## src/rtl/debounce_array.sv

```systemverilog
`default_nettype none
// ============================================================================
// Module   : debounce_array
// Brief    : Multi-channel debouncer for active-low push inputs with
//            press/release pulses and a shared sample prescaler.
// Revision : 1.0 - initial release
// ============================================================================
module debounce_array #(
  parameter int CHANNELS     = 4,
  parameter int STABLE_COUNT = 5,
  parameter int SYNC_STAGES  = 2,
  parameter int SAMPLE_DIV   = 1,
  parameter int MODE         = 0
) (
  input  logic                clk,
  input  logic                reset,
  input  logic [CHANNELS-1:0] din,
  output logic [CHANNELS-1:0] dout,
  output logic [CHANNELS-1:0] press,
  output logic [CHANNELS-1:0] release_pulse,
  output logic                busy
);

  localparam int c_CNT_W = $clog2(STABLE_COUNT) + 1;
  localparam int c_DIV_W = (SAMPLE_DIV > 1) ? $clog2(SAMPLE_DIV) : 1;
  localparam logic [c_CNT_W-1:0] c_CNT_MAX = c_CNT_W'(STABLE_COUNT - 1);
  localparam logic [c_DIV_W-1:0] c_DIV_MAX = c_DIV_W'(SAMPLE_DIV - 1);

  logic [CHANNELS-1:0] r_sync [SYNC_STAGES];
  logic [CHANNELS-1:0] w_s;
  logic [CHANNELS-1:0] w_cnt_nz;
  logic [c_DIV_W-1:0]  r_presc;
  logic                w_tick;
  logic                r_busy;

  // Synchroniser resets to the idle (released) level so no spurious press
  always_ff @(posedge clk or negedge reset) begin
    if (!reset) begin
      for (int i = 0; i < SYNC_STAGES; i++) r_sync[i] <= '1;
    end else begin
      r_sync[0] <= din;
      for (int i = 1; i < SYNC_STAGES; i++) r_sync[i] <= r_sync[i-1];
    end
  end

  assign w_s = r_sync[SYNC_STAGES-1];

  always_ff @(posedge clk or negedge reset) begin
    if (!reset) begin
      r_presc <= '0;
    end else if (r_presc == c_DIV_MAX) begin
      r_presc <= '0;
    end else begin
      r_presc <= r_presc + c_DIV_W'(1);
    end
  end

  assign w_tick = (r_presc == c_DIV_MAX);

  generate
    for (genvar i = 0; i < CHANNELS; i++) begin : g_chan
      logic [c_CNT_W-1:0] r_cnt;
      logic [c_CNT_W-1:0] w_cnt_nxt;
      logic               r_dout;
      logic               r_press;
      logic               r_rel;
      logic               w_dout_nxt;
      logic               w_press_nxt;
      logic               w_rel_nxt;

      // In MODE 0 a released sample bypasses the counter entirely
      always_comb begin
        w_cnt_nxt   = r_cnt;
        w_dout_nxt  = r_dout;
        w_press_nxt = 1'b0;
        w_rel_nxt   = 1'b0;
        if (w_tick) begin
          if (w_s[i] == r_dout) begin
            w_cnt_nxt = '0;
          end else if ((MODE == 0 && w_s[i]) || (r_cnt == c_CNT_MAX)) begin
            w_cnt_nxt   = '0;
            w_dout_nxt  = w_s[i];
            w_press_nxt = ~w_s[i];
            w_rel_nxt   = w_s[i];
          end else begin
            w_cnt_nxt = r_cnt + c_CNT_W'(1);
          end
        end
      end

      always_ff @(posedge clk or negedge reset) begin
        if (!reset) begin
          r_cnt   <= '0;
          r_dout  <= 1'b1;
          r_press <= 1'b0;
          r_rel   <= 1'b0;
        end else begin
          r_cnt   <= w_cnt_nxt;
          r_dout  <= w_dout_nxt;
          r_press <= w_press_nxt;
          r_rel   <= w_rel_nxt;
        end
      end

      assign dout[i]          = r_dout;
      assign press[i]         = r_press;
      assign release_pulse[i] = r_rel;
      assign w_cnt_nz[i]      = |r_cnt;
    end
  endgenerate

  always_ff @(posedge clk or negedge reset) begin
    if (!reset) begin
      r_busy <= 1'b0;
    end else begin
      r_busy <= |w_cnt_nz;
    end
  end

  assign busy = r_busy;

endmodule
`default_nettype wire

```

## config.mk

```make
export PLATFORM = ihp-sg13g2
export DESIGN_NAME = debounce_array
export DESIGN_NICKNAME = d
export VERILOG_FILES = /design/src/rtl/debounce_array.sv
export SDC_FILE = /design/constraint.sdc
export NUM_CORES = 1
export LEC_CHECK = 0
export BUFFER_PORTS_ARGS = -buffer_cell sg13g2_buf_2
export CORE_ASPECT_RATIO = 0.75
export CORE_MARGIN = 20
export CORE_UTILIZATION = 51
export DETAILED_ROUTE_END_ITERATION = 6
export PLACE_DENSITY = 0.74
export RECOVER_POWER = 25
export SETUP_SLACK_MARGIN = 0.1
export SLEW_MARGIN = 20
export SYNTH_ARGS = -nofsm -noshare
export SYNTH_HDL_FRONTEND = slang
export SYNTH_SLANG_ARGS = --single-unit
```

## constraint.sdc

```tcl
create_clock -name clk -period 0.8 [get_ports clk]
set_clock_uncertainty 0.05 [all_clocks]
set_input_delay 0.04 -clock clk [delete_from_list [all_inputs] [get_ports clk]]
set_output_delay 0.04 -clock clk [all_outputs]
set_load 0.1 [all_outputs]
```

Word level (Yosys, flattened, before mapping)
Cells that the tools add are included.
{ "totals": {"reg_bits": 38, "input_bits": 6, "output_inout_bits": 13, "word_cells": 84} }
{ "op_classes": {"addsub": 5, "n_eq_ne": 8, "muxes": 33, "n_bitwise": 9, "n_reduce_logical": 9} }
{ "op_table": {"columns": ["cell", "count"], "rows": [
  ["$mux W4", 8],
  ["$mux W1", 25],
  ["$add A4 B1 Y4 const B", 4],
  ["$eq A4 B3 Y1 const B", 4],
  ["$reduce_or A16 Y1", 1],
  ["$reduce_and A3 Y1", 4],
  ["$not A1 Y1", 9],
  ["$eq A1 B1 Y1", 4],
  ["$logic_or A1 B1 Y1", 4],
  ["$add A1 B1 Y1 const B", 1]
]} }

Logic depth before layout (Yosys ltp)
Gate-level depths: netlist of run 1.
{ "logic_depth": {"word_depth": 5, "mapped_depth": 3, "mapped_depth_nobuf": 3} }

Least setup slack after synthesis of run 1
OpenSTA, ideal clock, no wires.
{ "synth_timing": {"path_kind": "reg-to-reg", "start": "register g_chan[0].r_cnt[2]", "end": "register r_busy (netlist: busy)", "setup_ns": 0.135, "arrival_ns": 0.494, "t_required_ns": 0.615, "setup_slack_ns": 0.122, "stages_incl_launch_ff": 4, "n_path_buf": 0, "synth_period_minus_slack_ns": 0.678, "cell_sequence": "dfrbpq_1 nor4_2 and2_1 nand4_1"} }
{ "synth_between": {"elab_chain_cells": 1} }
{ "synth_lines": {"columns": ["element", "line_no", "source"], "rows": [
  ["from (decl)", "62", "logic [c_CNT_W-1:0] r_cnt;"],
  ["from (signal assigned)", "98", "r_cnt <= w_cnt_nxt;"],
  ["$reduce_or A16 Y1", "116", "r_busy <= |w_cnt_nz;"],
  ["to (signal assigned)", "116", null],
  ["to (decl)", "34", "logic r_busy;"]
]} }
Every way passes these cells.
A chain may end at the register's enable or synchronous reset.

Final worst setup path of run 1
{ "layout_timing": {"start": "register g_chan[0].r_cnt[0]", "end": "register g_chan[0].r_cnt[2]"} }
{ "layout_between": {"elab_chain_cells": 4, "elab_cells_between_ends": 5, "classes_between": "add/sub: 1; eq/ne: 1; mux: 2; reduce/logical: 1"} }
{ "layout_lines": {"columns": ["element", "line_no", "source"], "rows": [
  ["parallel branches: the longest is 2 deep, another holds $add A4 B1 Y4", null, null],
  ["$mux W4 *", "80", "end else if ((MODE == 0 && w_s[i]) || (r_cnt == c_CNT_MAX)) begin"],
  ["$mux W4 *", "78", "if (w_s[i] == r_dout) begin"]
]} }
Every way passes the cells marked *.

==> flow_summary.json, run 1 <==
{
  "busiest_layer": "Metal2",
  "num_io_pins": 19,
  "finish.net_count": 187,
  "floorplan.die.height_um": 103,
  "netlist_area_sq_mm": 0.00269,
  "grt_remaining_overflow": 0,
  "route.detailed.vias_per_inst": 5.65,
  "cts_tree": "done",
  "clk-insertion-delay-late_ns": 0.22,
  "worst_pin_slew_ns": 0.225,
  "holdCritStartpoint": "r_sync[6]$_DFF_PN1_",
  "antenna_found_initial": 0,
  "cp.required_ns": 0.83,
  "maxCapViolations": 0,
  "setup.worst_path.start": "g_chan[0].r_cnt[0]$_DFF_PN0_",
  "synth-warning-count": 1,
  "power_density_mw_per_mm2": 1100,
  "status": "finished clean",
  "number_of_standard_cells_after_synthesis": 133,
  "mostFrequentLayoutCell": "buf_1",
  "portBuffers": 18,
  "synth_cell_type_count": 23,
  "timing.setup.tns_ns": 0,
  "routabilityCongestion": 0.482,
  "postRouteAntennaNets": 0,
  "cts_inserted_buffers": 9,
  "setup.worst_path.class": "reg -> reg",
  "ys_seq_elements": 37,
  "route.vias.total": 1029,
  "initialDrtViolationCount": 42,
  "place.detailed.hpwl_um": 2590,
  "drc": 0,
  "worst_setup_hold_path_clk_slew_ns": 0.04,
  "post_dp_cell_area_sq_mm": 0.00281,
  "fin_crit_sh": 0.940,
  "finalSetupViolCount": 0,
  "grt_util_metal4": 0.00147,
  "tritoncts_num_sinks": 37,
  "hp-class": "reg -> reg",
  "row_count": 15,
  "worst-r2r-setup-slack_ns": 0.05,
  "floorplan.die_area_sq_mm": 0.0127,
  "drt-total-wl_um": 4150,
  "coreArea_sq_mm": 0.00474,
  "layout.cell_area.non_filler_sq_mm": 0.00346,
  "max_clock_freq_ghz": 1.33,
  "synthesis.area_per_instance_sq_um": 20.2,
  "max_slew_margin": 0.910,
  "ys_seq_area_frac": 0.674,
  "timing.final.max_slew_violations": 0,
  "fanout_violations": 0,
  "total_leakage_power_nw": 107,
  "largest_net_degree_at_the_start_of_global_routing": 9,
  "end_kind": "register",
  "gr-usage-metal3": 0.0632,
  "area_growth_pct": 28.6,
  "layout_min_cycle_time_ns": 0.752,
  "ctsHtreeMaxLevel": 3,
  "worst-path-max-fanout": 4,
  "detailedRoute.firstPassIterationCount": 4,
  "cts.path.max_buffers": 2,
  "post_drt_wl_per_cell_um": 22.8,
  "initial_utilization": 0.568,
  "n_tap_cell": 0,
  "total_power_w": 0.00382,
  "most_frequent_cells_in_the_layout": "24 x buf_1, 20 x dfrbpq_1, 19 x nor2_1",
  "first_global_vias": 1010,
  "num_antenna_cells": 0,
  "grt_pass1_wl_um": 6300,
  "globalRoutemetal2Util": 0.124,
  "category_of_the_worst_setup_path_launch_point": "register",
  "dieWidth_um": 124,
  "synthesis.nets": 139,
  "root_buffer": "buf_4",
  "rsz_0062_raised_after_global_routing": "true",
  "grt_use_total": 0.0451,
  "drive_gt1_frac": 0.374,
  "ir_worst_vdd_mv": 19.0,
  "cp.arrival_ns": 0.78,
  "timing_hold_violations_final": 0,
  "critical_path.reg2reg.startpoint": "g_chan[0].r_cnt[0]$_DFF_PN0_"
}
-- critical path, stage by stage, from the launching register on --
cell and delay (ns):
dfrbpq_2 0.21, buf_1 0.08, buf_2 0.09, a21oi_1 0.08
nor3_1 0.11
-- final timing paths --
kind	to	depth (start not counted)
setup / recovery	g_chan[0].r_cnt[2]$_DFF_PN0_	4
hold / removal	w_s[2]$_DFF_PN1_	0
setup reg to reg	g_chan[0].r_cnt[2]$_DFF_PN0_	4
hold reg to reg	w_s[2]$_DFF_PN1_	0
max in group asynchronous	busy$_DFF_PN0_	2
min in group asynchronous	g_chan[0].r_cnt[1]$_DFF_PN0_	2
-- per-stage QoR --
stage               instances   util  hold slack, ns  setup slack (ns)
floorplan                 133      -          0.0408             0.122
global placement          145  0.594          0.0976            0.0840
detailed placement        145  0.594          0.0987            0.0262
CTS                       167  0.674         0.00537            0.0705
global route              182  0.730           0.156           0.00817
finish                    182  0.730           0.144            0.0481
-- layout make-up --
cell class / instances / area (sq um)
Clock buffer: 9 / 131
Multi-Input combinational cell: 71 / 787
Clock inverter: 3 / 16.3
Inverter: 13 / 88.9
Timing Repair Buffer: 49 / 591
Fill cell: 200 / 1280
Sequential cell: 37 / 1840
-- synthesized netlist by cell type --
library cell / n / share of area
dfrbpq_1: 37 / 0.67
nor2_1: 20 / 0.054
buf_1: 12 / 0.032
inv_1: 11 / 0.022
a21oi_1: 7 / 0.024
nor3_1: 6 / 0.020
xnor2_1: 6 / 0.032
nand2_1: 5 / 0.013
nor2b_1: 4 / 0.013
nor3_2: 3 / 0.018
nor4_1: 3 / 0.012
and2_1: 2 / 0.0067
and3_1: 2 / 0.0094
inv_4: 2 / 0.0081
nand2b_1: 2 / 0.0067
nand2b_2: 2 / 0.011
nand3_1: 2 / 0.0067
xor2_1: 2 / 0.011
and4_1: 1 / 0.0054
nand4_1: 1 / 0.0040
nor4_2: 1 / 0.0081
o21ai_1: 1 / 0.0034
or2_1: 1 / 0.0034
-- timing repair --
| item | CTS | global route |
|---|---|---|
| endpoints found under the hold margin | 4 | 1 |
| setup buffers | 6 | 13 |
| endpoints found under the setup margin | 22 | 29 |
| gates resized for setup | 27 | 28 |
| pin swaps | 5 | 14 |
| hold buffers | 4 | 2 |
-- cell families (layout without fill, tap and decap cells) --
kind of cell	after synthesis	count (layout)	share of synthesized area
flip-flops	37	37	0.674
XOR/XNOR	8	8	0.0432
AND/OR/NAND/NOR	55	55	0.193
AO/OA/AOI/OAI	8	8	0.0270
buffers and inverters	25	74	0.0628
-- flip-flops by register name (all words and copies together) (netlist names) --
name and count:
g_chan.r_cnt 16, g_chan.r_dout 4, g_chan.r_press 4, g_chan.r_rel 4, r_sync 4, w_s 4
busy 1
-- routing by layer --
layer,part of all wire,wire length (um),vias to the layer above
Metal5,0,0,-
Metal4,0.030,126,0
Metal3,0.38,1580,20
Metal2,0.59,2440,466
Metal1,-,-,543
-- power by group --
part	switching (W)	total [W]	internal, W
sequential	0.0000578	0.00266	0.00261
clock	0.000392	0.000814	0.000423
combinational	0.000188	0.000338	0.000150
(Power assumes the default switching activity.)
==> inputs of run 2 (changes only) <==
--- a/config.mk
+++ b/config.mk
@@ -10,6 +10,8 @@
 export CORE_MARGIN = 20
 export CORE_UTILIZATION = 51
 export DETAILED_ROUTE_END_ITERATION = 6
+export HOLD_SLACK_MARGIN = 0.15
+export MAX_ROUTING_LAYER = Metal4
 export PLACE_DENSITY = 0.74
 export RECOVER_POWER = 25
 export SETUP_SLACK_MARGIN = 0.1
==> constraint.sdc (replaced) <==
create_clock -name clk -period 0.9 [get_ports clk]
set_clock_uncertainty 0.05 [all_clocks]
set_input_delay 0.045 -clock clk [delete_from_list [all_inputs] [get_ports clk]]
set_output_delay 0.045 -clock clk [all_outputs]
set_load 0.1 [all_outputs]
==> flow_summary.json, run 2 (synthesized netlist as in run 1, its figures left out) <==
{
  "initialDrtViolationCount": 35,
  "floorplan.die.height_um": 103,
  "cp.required_ns": 0.92,
  "largest_register_ffs": 16,
  "largest_net_degree_at_the_start_of_global_routing": 9,
  "num_antenna_cells": 0,
  "maxCapViolations": 0,
  "worst_setup_hold_path_clk_slew_ns": 0.04,
  "detailedRoute.firstPassIterationCount": 4,
  "hp-class": "reg -> reg",
  "num_io_pins": 19,
  "coreArea_sq_mm": 0.00474,
  "cts_setup_buffers": 0,
  "layout_min_cycle_time_ns": 0.771,
  "crit_slowest_cell": "dfrbpq_1",
  "worst-r2r-setup-slack_ns": 0.13,
  "ir_worst_vdd_mv": 6.83,
  "rsz_0062_raised_after_global_routing": "false",
  "place.detailed.hpwl_um": 2510,
  "floorplan.die_area_sq_mm": 0.0127,
  "first_global_vias": 943,
  "initial_utilization": 0.568,
  "ctsHtreeMaxLevel": 3,
  "grt_pass1_wl_um": 5620,
  "final_non_filler_cell_total": 163,
  "cts_tree": "done",
  "route.vias.total": 924,
  "numPlacedInstances": 144,
  "timing.final.max_slew_violations": 0,
  "cts_inserted_buffers": 9,
  "grt_remaining_overflow": 0,
  "drive_gt1_frac": 0.209,
  "route.detailed.vias_per_inst": 5.67,
  "timing_hold_violations_final": 0,
  "worst-path-max-fanout": 5,
  "total_leakage_power_nw": 124,
  "total_power_w": 0.00331,
  "routabilityCongestion": 0.594,
  "setup.worst_path.class": "reg -> reg",
  "tritoncts_num_sinks": 37,
  "status": "finished clean",
  "final_util": 0.649,
  "most_frequent_cells_in_the_layout": "36 x dfrbpq_1, 20 x nor2_1, 16 x inv_1",
  "power_density_mw_per_mm2": 1080,
  "cp.arrival_ns": 0.79,
  "worst_pin_slew_ns": 0.220,
  "grt_use_total": 0.0578,
  "max_clock_freq_ghz": 1.30,
  "fanout_violations": 0,
  "cp_cell_sequence": "inv_1, nand2_1, nor4_1",
  "largest_register": "g_chan.r_cnt",
  "drc": 0,
  "area_growth_pct": 14.2,
  "clk-insertion-delay-late_ns": 0.22,
  "fillcell_total": 226,
  "post_drt_wl_per_cell_um": 21.1,
  "critPathMaxStageDelay_ns": 0.18,
  "finish.net_count": 168,
  "drt-total-wl_um": 3430,
  "fin_crit_sh": 0.857,
  "antenna_found_initial": 0,
  "postRouteAntennaNets": 0,
  "mostFrequentLayoutCell": "dfrbpq_1",
  "holdWs_ns": 0.145,
  "root_buffer": "buf_4",
  "timing.setup.tns_ns": 0,
  "category_of_the_worst_setup_path_launch_point": "register",
  "end_kind": "register",
  "row_count": 15,
  "cts.path.max_buffers": 2,
  "portBuffers": 18,
  "n_tap_cell": 0,
  "finalSetupViolCount": 0,
  "dieWidth_um": 124,
  "max_slew_margin": 0.912
}
run 2: repair_timing:
item,CTS,global route
hold buffers,7,0
hold endpoints to repair,11,0
endpoints found under the setup margin,0,7
resized for setup,0,7
run 2: cell type report:
| type | instances | area [sq um] | area share |
|---|---|---|---|
| timing repair buffer | 30 | 336 | 0.109 |
| clock buffer | 9 | 131 | 0.0425 |
| sequential | 37 | 1810 | 0.591 |
| inverter | 13 | 70.8 | 0.0230 |
| clock inverter | 3 | 16.3 | 0.00532 |
| multi-input combinational | 71 | 704 | 0.229 |
run 2: per-layer routing:
metal	wire length [um]	GRT usage	vias up
Metal5	0	-	-
Metal4	57	0	0
Metal3	1400	0.0599	14
Metal2	1980	0.113	403
Metal1	-	-	507
run 2: power breakdown:
| group | switching, W | total, W | internal (W) |
|---|---|---|---|
| logic | 0.000131 | 0.000224 | 0.0000931 |
| clock network | 0.000353 | 0.000729 | 0.000376 |
| registers | 0.0000524 | 0.00235 | 0.00230 |
| total | 0.000537 | 0.00331 | 0.00277 |
run 2: worst paths after layout:
kind	to	cells past startpoint	from
max in group asynchronous	g_chan[0].r_dout$_DFFE_PN1P_	3	reset
max	g_chan[1].r_cnt[2]$_DFF_PN0_	3	g_chan[1].r_dout$_DFFE_PN1P_
min in group asynchronous	busy$_DFF_PN0_	2	reset
min reg2reg	w_s[3]$_DFF_PN1_	0	r_sync[7]$_DFF_PN1_
max reg2reg	g_chan[1].r_cnt[2]$_DFF_PN0_	3	g_chan[1].r_dout$_DFFE_PN1P_
min	w_s[3]$_DFF_PN1_	0	r_sync[7]$_DFF_PN1_
run 2: metrics by stage:
stage | setup slack [ns] | cell area (sq um)
2_1_floorplan | 0.222 | 2690
3_3_place_gp | 0.156 | 2800
3_5_place_dp | 0.150 | 2800
4_1_cts | 0.118 | 3060
5_1_grt | 0.0658 | 3070
6_report | 0.129 | 3070
run 2: worst max-delay path, delay by kind of cell, from the launching register on:
| kind | cells | cell delay [ns] |
|---|---|---|
| buf+inv | 1 | 0.08 |
| simple gates | 2 | 0.33 |
| flops | 1 | 0.18 |
